===== src/rtl/mod_updown_counter_pkg.sv =====
// Shared types and elaboration helpers for the modulo-N up/down counter.
package counter_pkg;

    typedef enum logic {DIR_DOWN = 1'b0, DIR_UP = 1'b1} dir_t;
    typedef enum logic {END_WRAP = 1'b0, END_SAT = 1'b1} endmode_t;

    localparam int unsigned MAX_WIDTH = 32;

    // Bits needed to hold 0..m-1; MODULUS fits WIDTH when this is <= WIDTH.
    function automatic int unsigned mod_bits(longint unsigned m);
        return $clog2(m);
    endfunction

endpackage


===== src/rtl/mod_updown_counter_if.sv =====
// Counter control/status bundle; match_val/match exist only with COUNTER_MATCH_EN.
interface mod_updown_counter_if #(
    parameter int unsigned WIDTH = 3
);
    logic             en;
    logic             up;
    logic             sat;
    logic             load;
    logic [WIDTH-1:0] load_val;
    logic [WIDTH-1:0] q;
    logic             tc;
    logic             wrap;
`ifdef COUNTER_MATCH_EN
    logic [WIDTH-1:0] match_val;
    logic             match;
`endif

    modport master (
        output en, up, sat, load, load_val,
`ifdef COUNTER_MATCH_EN
        output match_val,
        input  match,
`endif
        input  q, tc, wrap
    );

    modport slave (
        input  en, up, sat, load, load_val,
`ifdef COUNTER_MATCH_EN
        input  match_val,
        output match,
`endif
        output q, tc, wrap
    );

endinterface


===== src/rtl/mod_updown_counter_next_val.sv =====
// Combinational next-count for one enabled step: wraps modulo MODULUS or saturates at the bound.
module mod_next_val
    import counter_pkg::*;
#(
    parameter int unsigned     WIDTH   = 3,
    parameter longint unsigned MODULUS = 64'd1 << WIDTH
) (
    input  logic [WIDTH-1:0] q,
    input  dir_t             up,
    input  endmode_t         sat,
    output logic [WIDTH-1:0] next_q,
    output logic             wrap_evt
);

    localparam logic [WIDTH:0] MAX_EXT = (WIDTH + 1)'(MODULUS - 64'd1);

    logic [WIDTH:0] q_ext;
    logic [WIDTH:0] sum;
    logic           unused_msb;

    always_comb begin
        q_ext    = {1'b0, q};
        sum      = q_ext;
        wrap_evt = 1'b0;
        if (up == DIR_UP) begin
            if (q_ext == MAX_EXT) begin
                if (sat == END_WRAP) begin
                    sum      = '0;
                    wrap_evt = 1'b1;
                end
            end else begin
                sum = q_ext + 1'b1;
            end
        end else begin
            if (q_ext == '0) begin
                if (sat == END_WRAP) begin
                    sum      = MAX_EXT;
                    wrap_evt = 1'b1;
                end
            end else begin
                sum = q_ext - 1'b1;
            end
        end
        next_q = sum[WIDTH-1:0];
    end

    // The bounds above keep the carry bit clear; it is only headroom.
    assign unused_msb = sum[WIDTH];

endmodule


===== src/rtl/mod_updown_counter.sv =====
// Modulo-N up/down counter with load clamp, wrap/saturate, tc and wrap pulse.
// Optional registered compare (match_val/match) enabled by COUNTER_MATCH_EN.
module mod_updown_counter
    import counter_pkg::*;
#(
    parameter int unsigned     WIDTH     = 3,
    parameter longint unsigned MODULUS   = 64'd1 << WIDTH,
    parameter longint unsigned RESET_VAL = MODULUS - 64'd1
) (
    input logic                  clk,
    input logic                  rst,
    mod_updown_counter_if.slave  bus
);

    if (WIDTH < 1 || WIDTH > MAX_WIDTH) begin : g_bad_width
        $fatal(1, "mod_updown_counter: WIDTH must be 1..32");
    end
    if (MODULUS < 2 || mod_bits(MODULUS) > WIDTH) begin : g_bad_modulus
        $fatal(1, "mod_updown_counter: MODULUS must be 2..2**WIDTH");
    end
    if (RESET_VAL >= MODULUS) begin : g_bad_reset
        $fatal(1, "mod_updown_counter: RESET_VAL must be below MODULUS");
    end

    localparam logic [WIDTH:0]   MOD_EXT = (WIDTH + 1)'(MODULUS);
    localparam logic [WIDTH-1:0] MAX_Q   = WIDTH'(MODULUS - 64'd1);
    localparam logic [WIDTH-1:0] RESET_Q = WIDTH'(RESET_VAL);

    logic [WIDTH-1:0] q_q, q_d;
    logic [WIDTH-1:0] step_q;
    logic [WIDTH-1:0] load_clamped;
    logic             wrap_q, wrap_d;
    logic             wrap_evt;

    mod_next_val #(
        .WIDTH   (WIDTH),
        .MODULUS (MODULUS)
    ) u_next_val (
        .q        (q_q),
        .up       (dir_t'(bus.up)),
        .sat      (endmode_t'(bus.sat)),
        .next_q   (step_q),
        .wrap_evt (wrap_evt)
    );

    assign load_clamped = ({1'b0, bus.load_val} < MOD_EXT) ? bus.load_val : MAX_Q;

    always_comb begin
        q_d    = q_q;
        wrap_d = 1'b0;
        if (bus.load) begin
            q_d = load_clamped;
        end else if (bus.en) begin
            q_d    = step_q;
            wrap_d = wrap_evt;
        end
    end

    always_ff @(posedge clk or posedge rst) begin
        if (rst) begin
            q_q    <= RESET_Q;
            wrap_q <= 1'b0;
        end else begin
            q_q    <= q_d;
            wrap_q <= wrap_d;
        end
    end

    assign bus.q    = q_q;
    assign bus.wrap = wrap_q;
    assign bus.tc   = bus.up ? (q_q == MAX_Q) : (q_q == '0);

`ifdef COUNTER_MATCH_EN
    logic match_q;

    // Compare against the incoming value so match lines up with q.
    always_ff @(posedge clk or posedge rst) begin
        if (rst) begin
            match_q <= 1'b0;
        end else begin
            match_q <= (q_d == bus.match_val);
        end
    end

    assign bus.match = match_q;
`endif

endmodule


===== src/flat_wrapper.sv =====
// flat-port wrapper written by rule: the top's interface ports become plain ports
module mod_updown_counter_flat import counter_pkg::*;
#(
    parameter int unsigned     WIDTH     = 3,
    parameter longint unsigned MODULUS   = 64'd1 << WIDTH,
    parameter longint unsigned RESET_VAL = MODULUS - 64'd1
)
  (clk, rst, bus_en, bus_up, bus_sat, bus_load, bus_load_val, bus_q, bus_tc, bus_wrap);
  mod_updown_counter_if #(.WIDTH(WIDTH)) bus_i ();
  input logic clk;
  input logic rst;
  input wire logic [$bits(bus_i.en)-1:0] bus_en;
  input wire logic [$bits(bus_i.up)-1:0] bus_up;
  input wire logic [$bits(bus_i.sat)-1:0] bus_sat;
  input wire logic [$bits(bus_i.load)-1:0] bus_load;
  input wire logic [$bits(bus_i.load_val)-1:0] bus_load_val;
  output wire logic [$bits(bus_i.q)-1:0] bus_q;
  output wire logic [$bits(bus_i.tc)-1:0] bus_tc;
  output wire logic [$bits(bus_i.wrap)-1:0] bus_wrap;
  assign bus_i.en = bus_en;
  assign bus_i.up = bus_up;
  assign bus_i.sat = bus_sat;
  assign bus_i.load = bus_load;
  assign bus_i.load_val = bus_load_val;
  assign bus_q = bus_i.q;
  assign bus_tc = bus_i.tc;
  assign bus_wrap = bus_i.wrap;
  mod_updown_counter #(.WIDTH(WIDTH), .MODULUS(MODULUS), .RESET_VAL(RESET_VAL)) u_core (.clk(clk), .rst(rst), .bus(bus_i));
endmodule

===== config.mk =====
export PLATFORM = ihp-sg13g2
export DESIGN_NAME = mod_updown_counter_flat
export DESIGN_NICKNAME = d
export VERILOG_FILES = /design/src/rtl/mod_updown_counter_pkg.sv /design/src/rtl/mod_updown_counter_if.sv /design/src/rtl/mod_updown_counter_next_val.sv /design/src/rtl/mod_updown_counter.sv /design/src/flat_wrapper.sv
export SDC_FILE = /design/constraint.sdc
export NUM_CORES = 1
export LEC_CHECK = 0
export ABC_AREA = 1
export BUFFER_PORTS_ARGS = -buffer_cell sg13g2_buf_2
export CORE_AREA = 22 22 85 88
export CTS_CLUSTER_SIZE = 5
export DETAILED_ROUTE_END_ITERATION = 10
export DIE_AREA = 0 0 107 110
export GPL_TIMING_DRIVEN = 0
export REMOVE_ABC_BUFFERS = 1
export SLEW_MARGIN = 5
export SYNTH_ARGS = -nofsm -noshare
export SYNTH_HDL_FRONTEND = slang
export SYNTH_SLANG_ARGS = --single-unit

===== constraint.sdc =====
create_clock -name clk -period 0.9 [get_ports clk]
set_input_delay 0.18 -clock clk [delete_from_list [all_inputs] [get_ports clk]]
set_output_delay 0.18 -clock clk [all_outputs]
set_load 0.01 [all_outputs]

==> flow_summary.json, run 1 <==
{
  "status": "finished clean",
  "rows": 17,
  "min_path_cells": 2,
  "synth_commonest_cells": "12 x nand2_1, 6 x nand3_1, 4 x dfrbpq_1, 4 x inv_1, 4 x nand2_2",
  "worstSetupStartpointType": "register",
  "core-area_um2": 4040,
  "hold_ws_ns": 0.229,
  "grt_pass1_vias": 319,
  "grt_usage": 0.0171,
  "drv_cap": 0,
  "hold_path.class": "primary input to register",
  "synth_ff_type": "dfrbpq_1",
  "htreeDepth": 1,
  "crit_chain": "nand4_1 -> nand2_2 -> buf_2",
  "timing.rr.end": "u_core.bus.q[2]$_DFFE_PP1P_",
  "synth_top_area_cell": "dfrbpq_1",
  "wl_metal2_um": 779,
  "diodes": 0,
  "hold_start": "bus_en",
  "first_pass_iters": 2,
  "wl_metal4_um": 0,
  "initial_core_util": 0.131,
  "drt_iter0_markers": 15,
  "wl_metal3_um": 502,
  "drv_fanout": 0,
  "slowest_stage": "dfrbpq_2",
  "rsz0062_at_grt": "no",
  "port_buffers": 13,
  "clkSinkCount": 4,
  "synth_area_leaders": "dfrbpq_1 37%, nand2_1 16%, nand3_1 10%",
  "ios": 14,
  "maxSlewViolCount": 0,
  "worstPathRequired_ns": 0.72,
  "dp_hpwl_um": 1050,
  "period_minus_slack_ns": 0.837,
  "crit_buf_inv": 1,
  "min_to": "u_core.bus.wrap$_DFF_PP0_",
  "seq_area_frac_synth": 0.371,
  "area_growth_pct": 34.0,
  "worst-endpoint-arrival_ns": 0.66,
  "num_vias": 307,
  "path_max_fanout": 5,
  "ys_warn_count": 1,
  "clk_pin_slew_ns": 0.03,
  "cts-root-buf": "buf_2",
  "r2r_start": "u_core.bus.q[0]$_DFFE_PP1P_",
  "cts_buffer_depth": 2,
  "cellLeakagePower_nw": 207,
  "drive_gt1_frac": 0.429,
  "grt_max_degree": 8,
  "wl_per_cell_um": 20.3,
  "skew_ns": 0.00186,
  "numCtsBuffers": 3,
  "gp_congestion": 0.483,
  "fin_setup_tns_ns": 0,
  "antenna_found_initial": 0,
  "top_layer_used": "Metal3",
  "setup.worst_path.class": "register to primary output",
  "grt_pass1_wl_um": 1970,
  "netlist.area_leader.share": 0.371,
  "rrSetupSlack_ns": 0.10,
  "synth_cells": 43,
  "tap_cells": 0,
  "final_antenna_net_count": 0,
  "max-slew-margin-rel": 0.953,
  "die_h_um": 110,
  "critPathMaxStageDelay_ns": 0.21,
  "routed_via_density": 4.87,
  "max_freq_mhz": 1200,
  "crit_family": "simple AND/OR/NAND/NOR gates",
  "powerDensity_nw_per_um2": 771,
  "syn-cell-area_um2": 528,
  "drcViolationCount": 0,
  "worst_slew_pin_slew_ns": 0.117,
  "yosysMostFrequentCell": "nand2_1",
  "clock_latency_ns": 0.14,
  "overflow": 0,
  "synth_seq_cells": 4,
  "cts_tree": "done",
  "ys_types": 15,
  "reg2regPathDepth": 7,
  "synth_area_per_cell_um2": 12.3,
  "post-route-period-util": 0.930,
  "num-fill-cells": 318,
  "die_w_um": 107,
  "nets": 74,
  "ir_worst_vdd_uv": 1790,
  "drt_wl_total_um": 1280,
  "hold_viol": 0,
  "worst_setup_path_end_kind": "primary output",
  "die_area_um2": 11800,
  "setup-violations-final": 0
}
## cell families after synthesis
family,count (synthesis),synth area share
buf+inv,7,0.0825
simple gates,27,0.447
flops,4,0.371
xor+xnor,1,0.0275
compound gates,4,0.0721
## where the power goes
part	internal, mW	switching, mW
Sequential	0.273	0.0182
Clock	0.0650	0.0452
Combinational	0.0688	0.0746
## what timing repair did
item,CTS,global route
hold buffers,0,0
hold endpoints to repair,0,0
setup endpoints to repair,1,4
setup buffers,0,4
gates resized for setup,1,2
pin swaps,0,4
## cells in the final DEF (no fill, tap or decap), drive strengths merged
master | netlist | final
a21oi | 2 | 2
a22oi | 1 | 1
and3 | 1 | 1
buf | 0 | 20
dfrbpq | 4 | 4
inv | 7 | 7
nand2 | 16 | 16
nand2b | 1 | 1
nand3 | 6 | 6
nand4 | 1 | 1
nor2 | 2 | 2
o21ai | 1 | 1
xnor2 | 1 | 1
## routing by layer
metal / track usage / up-vias
Metal5: 0 / -
Metal1: - / 180
Metal4: 0 / 0
Metal3: 0.0245 / 0
Metal2: 0.0462 / 127
## area by class of cell
cell class	count	area [um2]	share of cell area
Sequential cell	4	201	0.285
Multi-Input combinational cell	32	288	0.408
Timing Repair Buffer	17	147	0.208
Clock buffer	3	27.2	0.0385
Inverter	7	43.5	0.0615
## per-stage QoR
| stage | total power, mW | cells | utilization | worst slack, ns | area [um2] |
|---|---|---|---|---|---|
| after floorplan | 0.367 | 43 | - | 0.125 | 528 |
| after global placement | 0.419 | 56 | 0.160 | 0.0749 | 646 |
| after detailed placement | 0.422 | 56 | 0.160 | 0.0463 | 646 |
| after CTS | 0.534 | 59 | 0.167 | 0.000854 | 675 |
| after global routing | 0.576 | 63 | 0.175 | 0.00686 | 708 |
| final | 0.545 | 63 | 0.175 | 0.0632 | 708 |
## worst register-to-register path: cells and delay by family (launching register included)
kind	cells	stage delay [ns]
and+or+nand+nor	7	0.48
DFF	1	0.21
## flip-flops by register name (all words and copies together) (netlist names)
name and flops:
u_core.bus.wrap 1, u_core.bus.q 3
## worst max path at each step
stage	startpoint	end	slack [ns]	cells after the start
3_5_place_dp	bus_up	u_core.bus.q[2]$_DFFE_PP1P_	0.05	9
2_1_floorplan	u_core.bus.q[1]$_DFFE_PP1P_	u_core.bus.q[2]$_DFFE_PP1P_	0.12	7
3_3_place_gp	bus_up	u_core.bus.q[2]$_DFFE_PP1P_	0.07	9
5_1_grt	u_core.bus.q[0]$_DFFE_PP1P_	bus_tc	0.007	4
4_1_cts	u_core.bus.q[1]$_DFFE_PP1P_	bus_tc	0.0009	3
6_report	u_core.bus.q[0]$_DFFE_PP1P_	bus_tc	0.06	3
Power figures use the tool's default switching activity.
==> run 2: changes to the inputs <==
==> constraint.sdc (replaced) <==
create_clock -name clk -period 0.9 [get_ports clk]
set_input_delay 0.045 -clock clk [delete_from_list [all_inputs] [get_ports clk]]
set_output_delay 0.045 -clock clk [all_outputs]
set_load 0.01 [all_outputs]
==> flow_summary.json, run 2 (synthesis results as in run 1) <==
{
  "ir_worst_vdd_uv": 635,
  "drt_wl_total_um": 1240,
  "hold_viol": 0,
  "overflow": 0,
  "r2r_start": "u_core.bus.q[0]$_DFFE_PP1P_",
  "crit_top_cell": "nand2_2",
  "routed_via_density": 4.93,
  "crit_start": "u_core.bus.q[0]$_DFFE_PP1P_",
  "cellLeakagePower_nw": 208,
  "largest_reg_flops": 3,
  "ios": 14,
  "worst_slew_pin_slew_ns": 0.119,
  "grt_pass1_vias": 319,
  "crit_buf_inv": 0,
  "max_freq_mhz": 1240,
  "cts-root-buf": "buf_2",
  "dp_cells": 56,
  "die_w_um": 107,
  "clock_latency_ns": 0.14,
  "drcViolationCount": 0,
  "hold_ws_ns": 0.0937,
  "final_antenna_net_count": 0,
  "first_pass_iters": 4,
  "die_area_um2": 11800,
  "worstPathRequired_ns": 0.92,
  "num_vias": 296,
  "multi_input_comb_area_um2": 288,
  "layout_common_cells": "16 x buf_2, 12 x nand2_1, 6 x nand3_1",
  "numCtsBuffers": 3,
  "post-route-period-util": 0.893,
  "gp_congestion": 0.483,
  "cts_tree": "done",
  "grt_usage": 0.0171,
  "drv_fanout": 0,
  "stdcell_area_um2": 684,
  "setup-violations-final": 0,
  "die_h_um": 110,
  "tap_cells": 0,
  "core-area_um2": 4040,
  "hold_path.class": "primary input to register",
  "drv_cap": 0,
  "dpl_cell_area_um2": 646,
  "grt_max_degree": 8,
  "drive_gt1_frac": 0.433,
  "max-slew-margin-rel": 0.952,
  "drt_iter0_markers": 14,
  "maxSlewViolCount": 0,
  "port_buffers": 13,
  "initial_core_util": 0.131,
  "htreeDepth": 1,
  "regArea_um2": 200,
  "setup.worst_path.class": "register to register",
  "grt_pass1_wl_um": 1970,
  "powerDensity_nw_per_um2": 777,
  "area_growth_pct": 29.6,
  "final_common_cell": "buf_2",
  "num-fill-cells": 317,
  "stdcell_count": 60,
  "crit_family": "simple AND/OR/NAND/NOR gates",
  "nets": 71,
  "hold_start": "bus_en",
  "clk_pin_slew_ns": 0.03,
  "worst_setup_path_end_kind": "register",
  "worst-endpoint-arrival_ns": 0.82,
  "period_minus_slack_ns": 0.804,
  "skew_ns": 0.00240,
  "worstSetupStartpointType": "register",
  "path_max_fanout": 6,
  "dp_hpwl_um": 1050,
  "rows": 17,
  "cts_buffer_depth": 2,
  "critPathMaxStageDelay_ns": 0.21,
  "final_util": 0.169,
  "diodes": 0,
  "rsz0062_at_grt": "no",
  "slowest_stage": "dfrbpq_2",
  "wl_per_cell_um": 20.6,
  "antenna_found_initial": 0,
  "status": "finished clean",
  "crit_chain": "nor2_2 -> nand3_1 -> nand2_2 -> nand2_2 -> nand2_2 -> nand2_2 -> nand2_1 -> nand2_1",
  "fin_setup_tns_ns": 0,
  "clkSinkCount": 4
}
-- run 2: cell types whose count changed in the layout (fill, tap and decap cells not counted), sizes merged --
cell  delta
buf      -3
-- run 2: power breakdown --
group | switching (mW) | internal, mW
Combinational | 0.0682 | 0.0621
Sequential | 0.0215 | 0.272
Clock | 0.0433 | 0.0649
-- run 2: what timing repair did --
action	4_1_cts	5_1_grt
setup buffers	0	1
hold buffers	0	0
gates resized for setup	0	2
endpoints found under the setup margin	0	3
endpoints found under the hold margin	0	0
-- run 2: cell type report --
type / count / share of cell area
inverter: 7 / 0.0637
sequential: 4 / 0.292
clock buffer: 3 / 0.0398
multi-input combinational: 32 / 0.422
timing repair buffer: 14 / 0.183
-- run 2: worst paths after layout --
| check | to | slack [ns] | cells past startpoint |
|---|---|---|---|
| hold reg to reg | u_core.bus.q[2]$_DFFE_PP1P_ | 0.33 | 2 |
| min in group asynchronous | u_core.bus.q[0]$_DFFE_PP1P_ | 0.17 | 2 |
| hold / removal | u_core.bus.wrap$_DFF_PP0_ | 0.09 | 2 |
| setup / recovery | u_core.bus.q[2]$_DFFE_PP1P_ | 0.1 | 8 |
| max in group asynchronous | u_core.bus.q[2]$_DFFE_PP1P_ | 0.70 | 2 |
| setup reg to reg | u_core.bus.q[2]$_DFFE_PP1P_ | 0.1 | 8 |
-- run 2: layer usage --
layer | share of wire | routed length, um | vias to the layer above | track usage
Metal5 | 0 | 0 | - | 0
Metal4 | 0 | 0 | 0 | 0
Metal3 | 0.39 | 479 | 0 | 0.0245
Metal2 | 0.61 | 758 | 121 | 0.0462
Metal1 | - | - | 175 | -
-- run 2: through the flow --
step	setup WS (ns)	power, mW
floorplan	0.125	0.367
global placement	0.0758	0.419
detailed placement	0.0493	0.422
CTS	0.0351	0.532
global route	0.00445	0.563
finish	0.0959	0.532
==> run 3: changes to the inputs <==
ABC_CLOCK_PERIOD_IN_PS = 900   (was not set)
CORE_AREA = 24 24 87 90   (was 22 22 85 88)
DIE_AREA = 0 0 111 114   (was 0 0 107 110)
SLEW_MARGIN = 10   (was 5)
==> flow_summary.json, run 3 (synthesis results as in run 1) <==
{
  "routed_via_density": 5.07,
  "nets": 70,
  "hold_viol": 0,
  "setup.worst_path.class": "register to register",
  "path_max_fanout": 6,
  "rsz0062_at_grt": "no",
  "die_area_um2": 12700,
  "drcViolationCount": 0,
  "gp_congestion": 0.478,
  "cts_buffer_depth": 2,
  "skew_ns": 0.000584,
  "diodes": 0,
  "clk_pin_slew_ns": 0.03,
  "largest_reg_flops": 3,
  "numCtsBuffers": 3,
  "drv_fanout": 0,
  "hold_path.class": "primary input to register",
  "first_pass_iters": 3,
  "power.internal_uw": 397,
  "grt_pass1_vias": 318,
  "timing.rr.end": "u_core.bus.q[2]$_DFFE_PP1P_",
  "power.switching_uw": 131,
  "core-area_um2": 3800,
  "clkSinkCount": 4,
  "cellLeakagePower_nw": 195,
  "max_freq_mhz": 1220,
  "crit_start": "u_core.bus.q[0]$_DFFE_PP1P_",
  "max-slew-margin-rel": 0.956,
  "antenna_found_initial": 0,
  "metal2_usage": 0.0374,
  "worstSetupStartpointType": "register",
  "switching_share": 0.248,
  "worst_setup_path_end_kind": "register",
  "htreeDepth": 1,
  "status": "finished clean",
  "drv_cap": 0,
  "grt_pass1_wl_um": 2020,
  "tap_cells": 0,
  "gr-usage-metal3": 0.0259,
  "grt_max_degree": 8,
  "rows": 16,
  "clock_latency_ns": 0.13,
  "worstPathRequired_ns": 0.92,
  "grt_usage": 0.0154,
  "die_h_um": 114,
  "layout_common_cells": "16 x buf_2, 12 x nand2_1, 6 x nand3_1",
  "worstSetupEndpoint": "u_core.bus.q[2]$_DFFE_PP1P_",
  "drive_gt1_frac": 0.441,
  "cts_tree": "done",
  "fin_setup_tns_ns": 0,
  "overflow": 0,
  "dpl_cell_area_um2": 646,
  "reg2regPathDepth": 8,
  "powerDensity_nw_per_um2": 780,
  "port_buffers": 13,
  "drt_iter0_markers": 36,
  "period_minus_slack_ns": 0.822,
  "seq_power_share": 0.558,
  "ios": 14,
  "rrSetupSlack_ns": 0.08,
  "cts_setup_buffers": 0,
  "clkPwrFrac": 0.199,
  "ir_worst_vdd_uv": 1000,
  "grt_use_metal4": 0,
  "post-route-period-util": 0.913,
  "gr-max-usage-layer": "Metal2",
  "cts-root-buf": "buf_2",
  "comb_power_share": 0.243,
  "worst-endpoint-arrival_ns": 0.84,
  "r2r_start": "u_core.bus.q[0]$_DFFE_PP1P_",
  "maxSlewViolCount": 0,
  "dp_hpwl_um": 1080,
  "initial_core_util": 0.139,
  "wl_per_cell_um": 20.9,
  "worst_slew_pin_slew_ns": 0.111,
  "final_common_cell": "buf_2",
  "die_w_um": 111,
  "stdcell_area_um2": 677,
  "num_vias": 299,
  "final_antenna_net_count": 0,
  "setup-violations-final": 0,
  "area_growth_pct": 28.2,
  "drt_wl_total_um": 1240
}
## run 3: changes by cell type in the layout (fill, tap and decap cells not counted), sizes merged
cell / previous run / this run
buf: 17 / 16
## run 3: layout make-up
class | instances | area [um2]
inverter | 7 | 43.5
timing repair buffer | 13 | 118
clock buffer | 3 | 27.2
sequential | 4 | 200
multi-input combinational | 32 | 288
fill | 293 | 3130
## run 3: per-layer routing
metal | vias up | wire, um
Metal2 | 126 | 654
Metal1 | 173 | -
Metal5 | - | 0
Metal4 | 0 | 0
Metal3 | 0 | 581
## run 3: worst max-delay path: stages, from the launching register on
cell	delay [ns]
dfrbpq_2	0.21
nor2_2	0.08
nand3_1	0.09
nand2_2	0.07
nand2_2	0.05
nand2_2	0.05
nand2_2	0.06
nand2_1	0.05
nand2_1	0.04
## run 3: repair_timing
| action | CTS | global route |
|---|---|---|
| endpoints found under the setup margin | 0 | 3 |
| hold buffers | 0 | 0 |
| resized for setup | 0 | 2 |
## run 3: stage by stage
stage               std cells  setup slack [ns]  hold WS [ns]   util  power (mW)
finish                     59            0.0779        0.0851  0.178       0.528
global route               59           0.00767        0.0795  0.178       0.564
CTS                        59            0.0395        0.0821  0.177       0.530
detailed placement         56            0.0478         0.224  0.170       0.423
global placement           56            0.0716         0.231  0.170       0.421
floorplan                  43             0.125         0.141      -       0.367
## run 3: power by group through the flow
stage | Combinational [mW] | Clock (mW) | Sequential, mW
2_1_floorplan | 0.0800 | 0 | 0.287
3_3_place_gp | 0.128 | 0 | 0.293
3_5_place_dp | 0.130 | 0 | 0.293
4_1_cts | 0.130 | 0.109 | 0.291
5_1_grt | 0.148 | 0.117 | 0.299
6_report | 0.128 | 0.105 | 0.294
## run 3: worst min path at each step
stage	slack, ns	cells past startpoint	endpoint	start
floorplan	0.14	1	u_core.bus.wrap$_DFF_PP0_	bus_en
global placement	0.23	2	u_core.bus.wrap$_DFF_PP0_	bus_en
detailed placement	0.22	2	u_core.bus.wrap$_DFF_PP0_	bus_en
CTS	0.08	2	u_core.bus.wrap$_DFF_PP0_	bus_en
global route	0.08	2	u_core.bus.wrap$_DFF_PP0_	bus_en
finish	0.09	2	u_core.bus.wrap$_DFF_PP0_	bus_en
